==> src/rtl/asc2dec_parser_if.sv <==
// Byte-stream input and parsed-operand output bundle for asc2dec_parser.
// The slave modport faces the parser; the master modport faces the UART/sequencer side.
interface asc2dec_parser_if #(
    parameter int DATA_W = 16
);
    logic              rx_valid;
    logic [7:0]        rx_data;
    logic [DATA_W-1:0] num_o;
    logic [7:0]        term_o;
    logic              num_valid;
    logic              ovf_o;
    logic              err_o;
    logic              busy;

    modport slave (
        input  rx_valid, rx_data,
        output num_o, term_o, num_valid, ovf_o, err_o, busy
    );

    modport master (
        output rx_valid, rx_data,
        input  num_o, term_o, num_valid, ovf_o, err_o, busy
    );
endinterface

==> src/rtl/asc2dec_parser.sv <==
// ASCII decimal operand parser: accumulates digits into an unsigned value and
// emits it with its terminator byte; malformed input produces an error pulse.
module asc2dec_parser #(
    parameter int DATA_W     = 16,
    parameter int MAX_DIGITS = 5
) (
    input  logic              clk,
    input  logic              rst_n,
    asc2dec_parser_if.slave   bus
);
    localparam int CW  = $clog2(MAX_DIGITS + 2);
    localparam int T_W = DATA_W + 4;

    typedef enum logic {IDLE, ACCUM} state_e;

    state_e            state_q, state_d;
    logic [DATA_W-1:0] acc_q, acc_d;
    logic [CW-1:0]     cnt_q, cnt_d;
    logic              ovfs_q, ovfs_d;
    logic [DATA_W-1:0] num_q, num_d;
    logic [7:0]        term_q, term_d;
    logic              ovf_q, ovf_d;
    logic              nv_q, nv_d;
    logic              err_q, err_d;

    logic              is_digit, is_term, is_space;
    logic [3:0]        dig;
    logic [T_W-1:0]    t;

    assign dig      = bus.rx_data[3:0];
    assign is_digit = (bus.rx_data >= 8'h30) && (bus.rx_data <= 8'h39);
    assign is_space = (bus.rx_data == 8'h20);
    assign is_term  = (bus.rx_data == 8'h2B) || (bus.rx_data == 8'h2D) ||
                      (bus.rx_data == 8'h2A) || (bus.rx_data == 8'h2F) ||
                      (bus.rx_data == 8'h3D) || (bus.rx_data == 8'h0D);
    // Four spare bits hold acc*10+9 without wrap for any DATA_W.
    assign t = {4'b0, acc_q} * T_W'(10) + {{DATA_W{1'b0}}, dig};

    always_comb begin
        state_d = state_q;
        acc_d   = acc_q;
        cnt_d   = cnt_q;
        ovfs_d  = ovfs_q;
        num_d   = num_q;
        term_d  = term_q;
        ovf_d   = ovf_q;
        nv_d    = 1'b0;
        err_d   = 1'b0;
        if (bus.rx_valid) begin
            case (state_q)
                IDLE: begin
                    if (is_digit) begin
                        acc_d   = {{(DATA_W-4){1'b0}}, dig};
                        cnt_d   = CW'(1);
                        ovfs_d  = 1'b0;
                        state_d = ACCUM;
                    end else if (!is_space) begin
                        err_d = 1'b1;
                    end
                end
                ACCUM: begin
                    if (is_digit) begin
                        if (cnt_q != CW'(MAX_DIGITS + 1))
                            cnt_d = cnt_q + 1'b1;
                        // Too many digits, or already saturated: value is frozen.
                        if (cnt_q >= CW'(MAX_DIGITS) || ovfs_q) begin
                            ovfs_d = 1'b1;
                        end else if (t[T_W-1:DATA_W] != 4'b0) begin
                            acc_d  = {DATA_W{1'b1}};
                            ovfs_d = 1'b1;
                        end else begin
                            acc_d = t[DATA_W-1:0];
                        end
                    end else if (is_term) begin
                        num_d   = acc_q;
                        term_d  = bus.rx_data;
                        ovf_d   = ovfs_q;
                        nv_d    = 1'b1;
                        acc_d   = '0;
                        cnt_d   = '0;
                        state_d = IDLE;
                    end else begin
                        err_d   = 1'b1;
                        acc_d   = '0;
                        cnt_d   = '0;
                        state_d = IDLE;
                    end
                end
                default: state_d = IDLE;
            endcase
        end
    end

    always_ff @(posedge clk) begin
        if (!rst_n) begin
            state_q <= IDLE;
            acc_q   <= '0;
            cnt_q   <= '0;
            ovfs_q  <= 1'b0;
            num_q   <= '0;
            term_q  <= '0;
            ovf_q   <= 1'b0;
            nv_q    <= 1'b0;
            err_q   <= 1'b0;
        end else begin
            state_q <= state_d;
            acc_q   <= acc_d;
            cnt_q   <= cnt_d;
            ovfs_q  <= ovfs_d;
            num_q   <= num_d;
            term_q  <= term_d;
            ovf_q   <= ovf_d;
            nv_q    <= nv_d;
            err_q   <= err_d;
        end
    end

    assign bus.num_o     = num_q;
    assign bus.term_o    = term_q;
    assign bus.ovf_o     = ovf_q;
    assign bus.num_valid = nv_q;
    assign bus.err_o     = err_q;
    assign bus.busy      = (state_q == ACCUM);
endmodule

==> src/flat_wrapper.sv <==
// flat-port wrapper written by rule: the top's interface ports become plain ports
module asc2dec_parser_flat 
#(
    parameter int DATA_W     = 16,
    parameter int MAX_DIGITS = 5
)
  (clk, rst_n, bus_rx_valid, bus_rx_data, bus_num_o, bus_term_o, bus_num_valid, bus_ovf_o, bus_err_o, bus_busy);
  asc2dec_parser_if #(.DATA_W(DATA_W)) bus_i ();
  input  logic clk;
  input  logic rst_n;
  input wire logic [$bits(bus_i.rx_valid)-1:0] bus_rx_valid;
  input wire logic [$bits(bus_i.rx_data)-1:0] bus_rx_data;
  output wire logic [$bits(bus_i.num_o)-1:0] bus_num_o;
  output wire logic [$bits(bus_i.term_o)-1:0] bus_term_o;
  output wire logic [$bits(bus_i.num_valid)-1:0] bus_num_valid;
  output wire logic [$bits(bus_i.ovf_o)-1:0] bus_ovf_o;
  output wire logic [$bits(bus_i.err_o)-1:0] bus_err_o;
  output wire logic [$bits(bus_i.busy)-1:0] bus_busy;
  assign bus_i.rx_valid = bus_rx_valid;
  assign bus_i.rx_data = bus_rx_data;
  assign bus_num_o = bus_i.num_o;
  assign bus_term_o = bus_i.term_o;
  assign bus_num_valid = bus_i.num_valid;
  assign bus_ovf_o = bus_i.ovf_o;
  assign bus_err_o = bus_i.err_o;
  assign bus_busy = bus_i.busy;
  asc2dec_parser #(.DATA_W(DATA_W), .MAX_DIGITS(MAX_DIGITS)) u_core (.clk(clk), .rst_n(rst_n), .bus(bus_i));
endmodule
==> config.mk <==
export PLATFORM = asap7
export DESIGN_NAME = asc2dec_parser_flat
export DESIGN_NICKNAME = d
export VERILOG_FILES = /design/src/rtl/asc2dec_parser_if.sv /design/src/rtl/asc2dec_parser.sv /design/src/flat_wrapper.sv
export SDC_FILE = /design/constraint.sdc
export NUM_CORES = 1
export LEC_CHECK = 0
export ABC_AREA = 1
export BUFFER_PORTS_ARGS = -buffer_cell BUFx2_ASAP7_75t_R
export CAP_MARGIN = 25
export CORE_ASPECT_RATIO = 1.25
export CORE_MARGIN = 1.2
export CORE_UTILIZATION = 60
export CORNER = BC
export DETAILED_ROUTE_END_ITERATION = 10
export PLACE_DENSITY = 0.82
export SLEW_MARGIN = 30
export SYNTH_ARGS = -nofsm -noshare
export SYNTH_HDL_FRONTEND = slang
export SYNTH_SLANG_ARGS = --single-unit
==> constraint.sdc <==
# times in ps, capacitances in fF
create_clock -name clk -period 340 [get_ports clk]
set_input_delay 0 -clock clk [delete_from_list [all_inputs] [get_ports clk]]
set_output_delay 0 -clock clk [all_outputs]
set_load 2 [all_outputs]
==> run_results.csv <==
group,metric,value,unit
synthesis,ys_ff_latch,48,
final_layout,syn_to_final_growth,13.5,%
setup_path,cp-start-kind,"flop",
synthesis,yosysWarnings,1,
power_and_ir_drop,p_comb_share,7.4,%
job,cap_violations,0,
synthesis,syn_inst,449,
sta,period_share,97.1,%
power_and_ir_drop,power_density,5630,nW/µm²
sta,timing.setup.tns,0,ps
final_layout,stdcell_count,591,
floorplanning,die_area,141,µm²
drt,route.detailed.drc,0,
synthesis,netlist_area,53.7,µm²
final_layout,antenna_cells,0,
place,hpwl,771,µm
setup_path,crit_type,"reg2reg",
power_and_ir_drop,p_total,0.343,mW
sta,worst_pin_slew,147,ps
final_layout,finalInstanceArea,61.0,µm²
place,io_buffers,38,
sta,fin_ws,9.95,ps
floorplanning,coreArea,85.9,µm²
synthesis,synth_nets,464,
power_and_ir_drop,p_leak,42.8,nW
setup_path,reg2reg_depth,17,
drt,drt_iter0_markers,52,
grt,grt_max_degree,32,
place,dp_cells,556,
floorplanning,die_height,13.0,µm
power_and_ir_drop,p_int,0.250,mW
floorplanning,die_w,10.9,µm
setup_path,worst-path-stages,17,
place,pre_cts_ws,4.39,ps
drt,viasPerCell,6.29,
floorplanning,rows,38,
clocking,insertion_delay,44,ps
drt,drt_wl_total,986,µm
setup_path,critical-path-top-delay-family,"simple AND/OR/NAND/NOR gates",
min_path,worstHoldPathType,"in2reg",
power_and_ir_drop,swShare,27.0,%
sta,fin_crit,330,ps
setup_path,critPathMaxFanout,9,
setup_path,cp.arrival,360,ps
sta,finalClockSkew,5.66,ps
grt,grt_pass1_vias,3706,
final_layout,final_nets,529,
clocking,htreeDepth,2,
clocking,cts_root_buffer,"BUFx2",
sta,relSlewSlack,54.1,%
sta,setup_viol,0,
setup_path,cp.buffers_inverters,2,
setup_path,crit_chain,"NOR2x2 > INVx1 > FAx1 > OA21x2 > OAI21x1 > NOR2x1 > OAI21x1 > AOI21x1 > NAND2x2 > NOR2x2 > NAND3x2 > NOR2x2 > NAND3x2 > NAND2x2 > BUFx6f > OAI21x1 > AOI21x1",
drt,antenna_left,0,
synthesis,yosysSeqAreaShare,26.1,%
place,dpl_cell_area,58.0,µm²
power_and_ir_drop,switchingPower,0.0927,mW
drt,via_count,3718,
power_and_ir_drop,seq_power_share,62.1,%
synthesis,syn-mean-instance-area,0.120,µm²
power_and_ir_drop,pwr-share-clk,30.5,%
sta,fmax,3.03,GHz
sta,hold_violations,0,
clocking,path_clk_slew,36,ps
grt,grt_overflow_total,0,
sta,slew_viol_final,0,
place,gp_congestion,0.540,
setup_path,cp-end-kind,"flop",
clocking,cts_buffers,5,
setup_path,crit_slowest_cell,"DFFHQNx2",
synthesis,yosysUniqueCellTypes,33,
drt,wl_per_cell,1.67,µm
clocking,numClockSinks,48,
drt,drt_first_pass_iters,4,
setup_path,worstPathRequired,370,ps
grt,grt_pass1_wl,1630,µm
setup_path,slowest_delay,59,ps
floorplanning,ios,39,
min_path,min_delay_path_depth,5,
power_and_ir_drop,vdd_drop_max,2010,µV
grt,grtUsageTotal,8.61,%
final_layout,layout-drive-gt1-share,40.8,%
clocking,clockBufferDepth,2,
floorplanning,initial_core_util,62.5,%
outcome,outcome,"complete, no violations",
clocking,tritoncts,"built",
-- sequential cells by signal (all words and copies together) (netlist names) --
| name | cells |
|---|---|
| u_core.bus.num_valid | 1 |
| u_core.bus.num_o | 16 |
| u_core.cnt_q | 3 |
| u_core.acc_q | 16 |
| u_core.bus.err_o | 1 |
| u_core.ovfs_q | 1 |
| u_core.bus.term_o | 8 |
| u_core.bus.ovf_o | 1 |
| u_core.bus.busy | 1 |
-- path summary, 6_finish.rpt --
kind / from / slack (ps) / end
worst max-delay path: u_core.acc_q[0] / 10 / u_core.acc_q[4]
worst min-delay path: bus_rx_data[2] / 5 / u_core.acc_q[2]
worst max register to register: u_core.acc_q[0] / 10 / u_core.acc_q[4]
worst min register to register: u_core.bus.num_o[3] / 37 / u_core.bus.num_o[3]
-- logic make-up (layout without fill, tap and decap cells) --
logic type                 after synthesis  after routing  synth area share (%)
DFF                                     48             48                  26.1
adders and majority gates                5              5                  1.76
xor gates and xnor gates                48             48                  14.5
buffers and inverters                   97            163                  9.45
AOI/OAI and AO/OA                      137            137                  27.5
and+or+nand+nor                        114            114                  20.7
-- repair_timing --
item                                    in CTS  in global routing
hold buffers                                21                  0
resized for setup                            1                  0
pin swaps                                    0                  3
endpoints found under the setup margin      10                 15
hold endpoints to repair                    15                  0
setup buffers                                0                  6
-- power groups by stage --
stage | registers [mW] | logic (mW) | clock network (mW)
finish | 0.213 | 0.0254 | 0.105
global route | 0.213 | 0.0264 | 0.110
CTS | 0.213 | 0.0251 | 0.105
detailed placement | 0.221 | 0.0211 | 0
global placement | 0.221 | 0.0209 | 0
floorplan | 0.221 | 0.0151 | 0
-- stage by stage --
stage          util (%)  hold slack, ps
3_5_place_dp       67.5            18.2
5_1_grt            71.0            2.80
2_1_floorplan         -         0.00488
3_3_place_gp       67.5            18.2
4_1_cts            70.3            2.84
6_report           71.0            4.53
-- metal layers --
metal | track usage (%) | routed length (µm)
M2 | 15.6 | 322
M3 | 21.7 | 583
M4 | 2.17 | 60
M5 | 1.69 | 19
M6 | 0 | 0
M7 | 0 | 0
-- worst min-delay path, delay by kind of cell --
kind	cells	cell delay [ps]
buf+inv	3	38
compound gates	2	23
-- cell usage after synthesis --
library cell,number,share of area [%]
INVx1,79,6.4
OA21x2,57,11
DFFHQNx1,48,26
NAND2x1,40,6.5
NOR2x1,34,5.5
XOR2x2,31,9.3
OAI21x1,30,6.5
AOI21x1,29,6.3
AO21x1,16,2.6
AND2x2,11,1.8
BUFx2,11,1.5
AND3x1,10,1.6
XNOR2x2,10,3.0
NOR2x2,7,1.9
XOR2x1,5,1.6
FAx1,4,1.5
INVx2,3,0.33
NAND2x2,3,0.81
AO22x1,2,0.49
BUFx6f,2,0.54
NAND3x2,2,1.1
OR2x2,2,0.33
OR4x1,2,0.38
XNOR2x1,2,0.65
AND5x1,1,0.22
AO221x1,1,0.27
AOI22x1,1,0.27
BUFx12f,1,0.49
BUFx3,1,0.16
MAJx2,1,0.24
NAND3x1,1,0.30
OA211x2,1,0.22
OR5x1,1,0.22
-- cell usage in the layout, fill, tap and decap left out, drive strengths merged --
cell	n
OR2	2
FA	4
DFFHQN	48
AO21	16
NAND2	43
AND5	1
NAND3	3
AOI22	1
OR4	2
CKINVDC	1
MAJ	1
OR5	1
OA21	57
AND3	10
XOR2	36
XNOR2	12
AND2	11
OA211	1
INV	84
NOR2	41
AO22	2
AOI21	29
AO221	1
BUF	78
OAI21	30
-- final cells by class --
type | instances | area [µm²]
Timing Repair Buffer | 73 | 5.64
Multi-Input combinational cell | 304 | 34.6
Clock buffer | 5 | 0.365
Clock inverter | 3 | 0.467
Tap cell | 76 | 2.22
Fill cell | 483 | 24.9
Sequential cell | 48 | 14.0
Inverter | 82 | 3.63
Note: power is estimated with default switching activity, not from simulation.
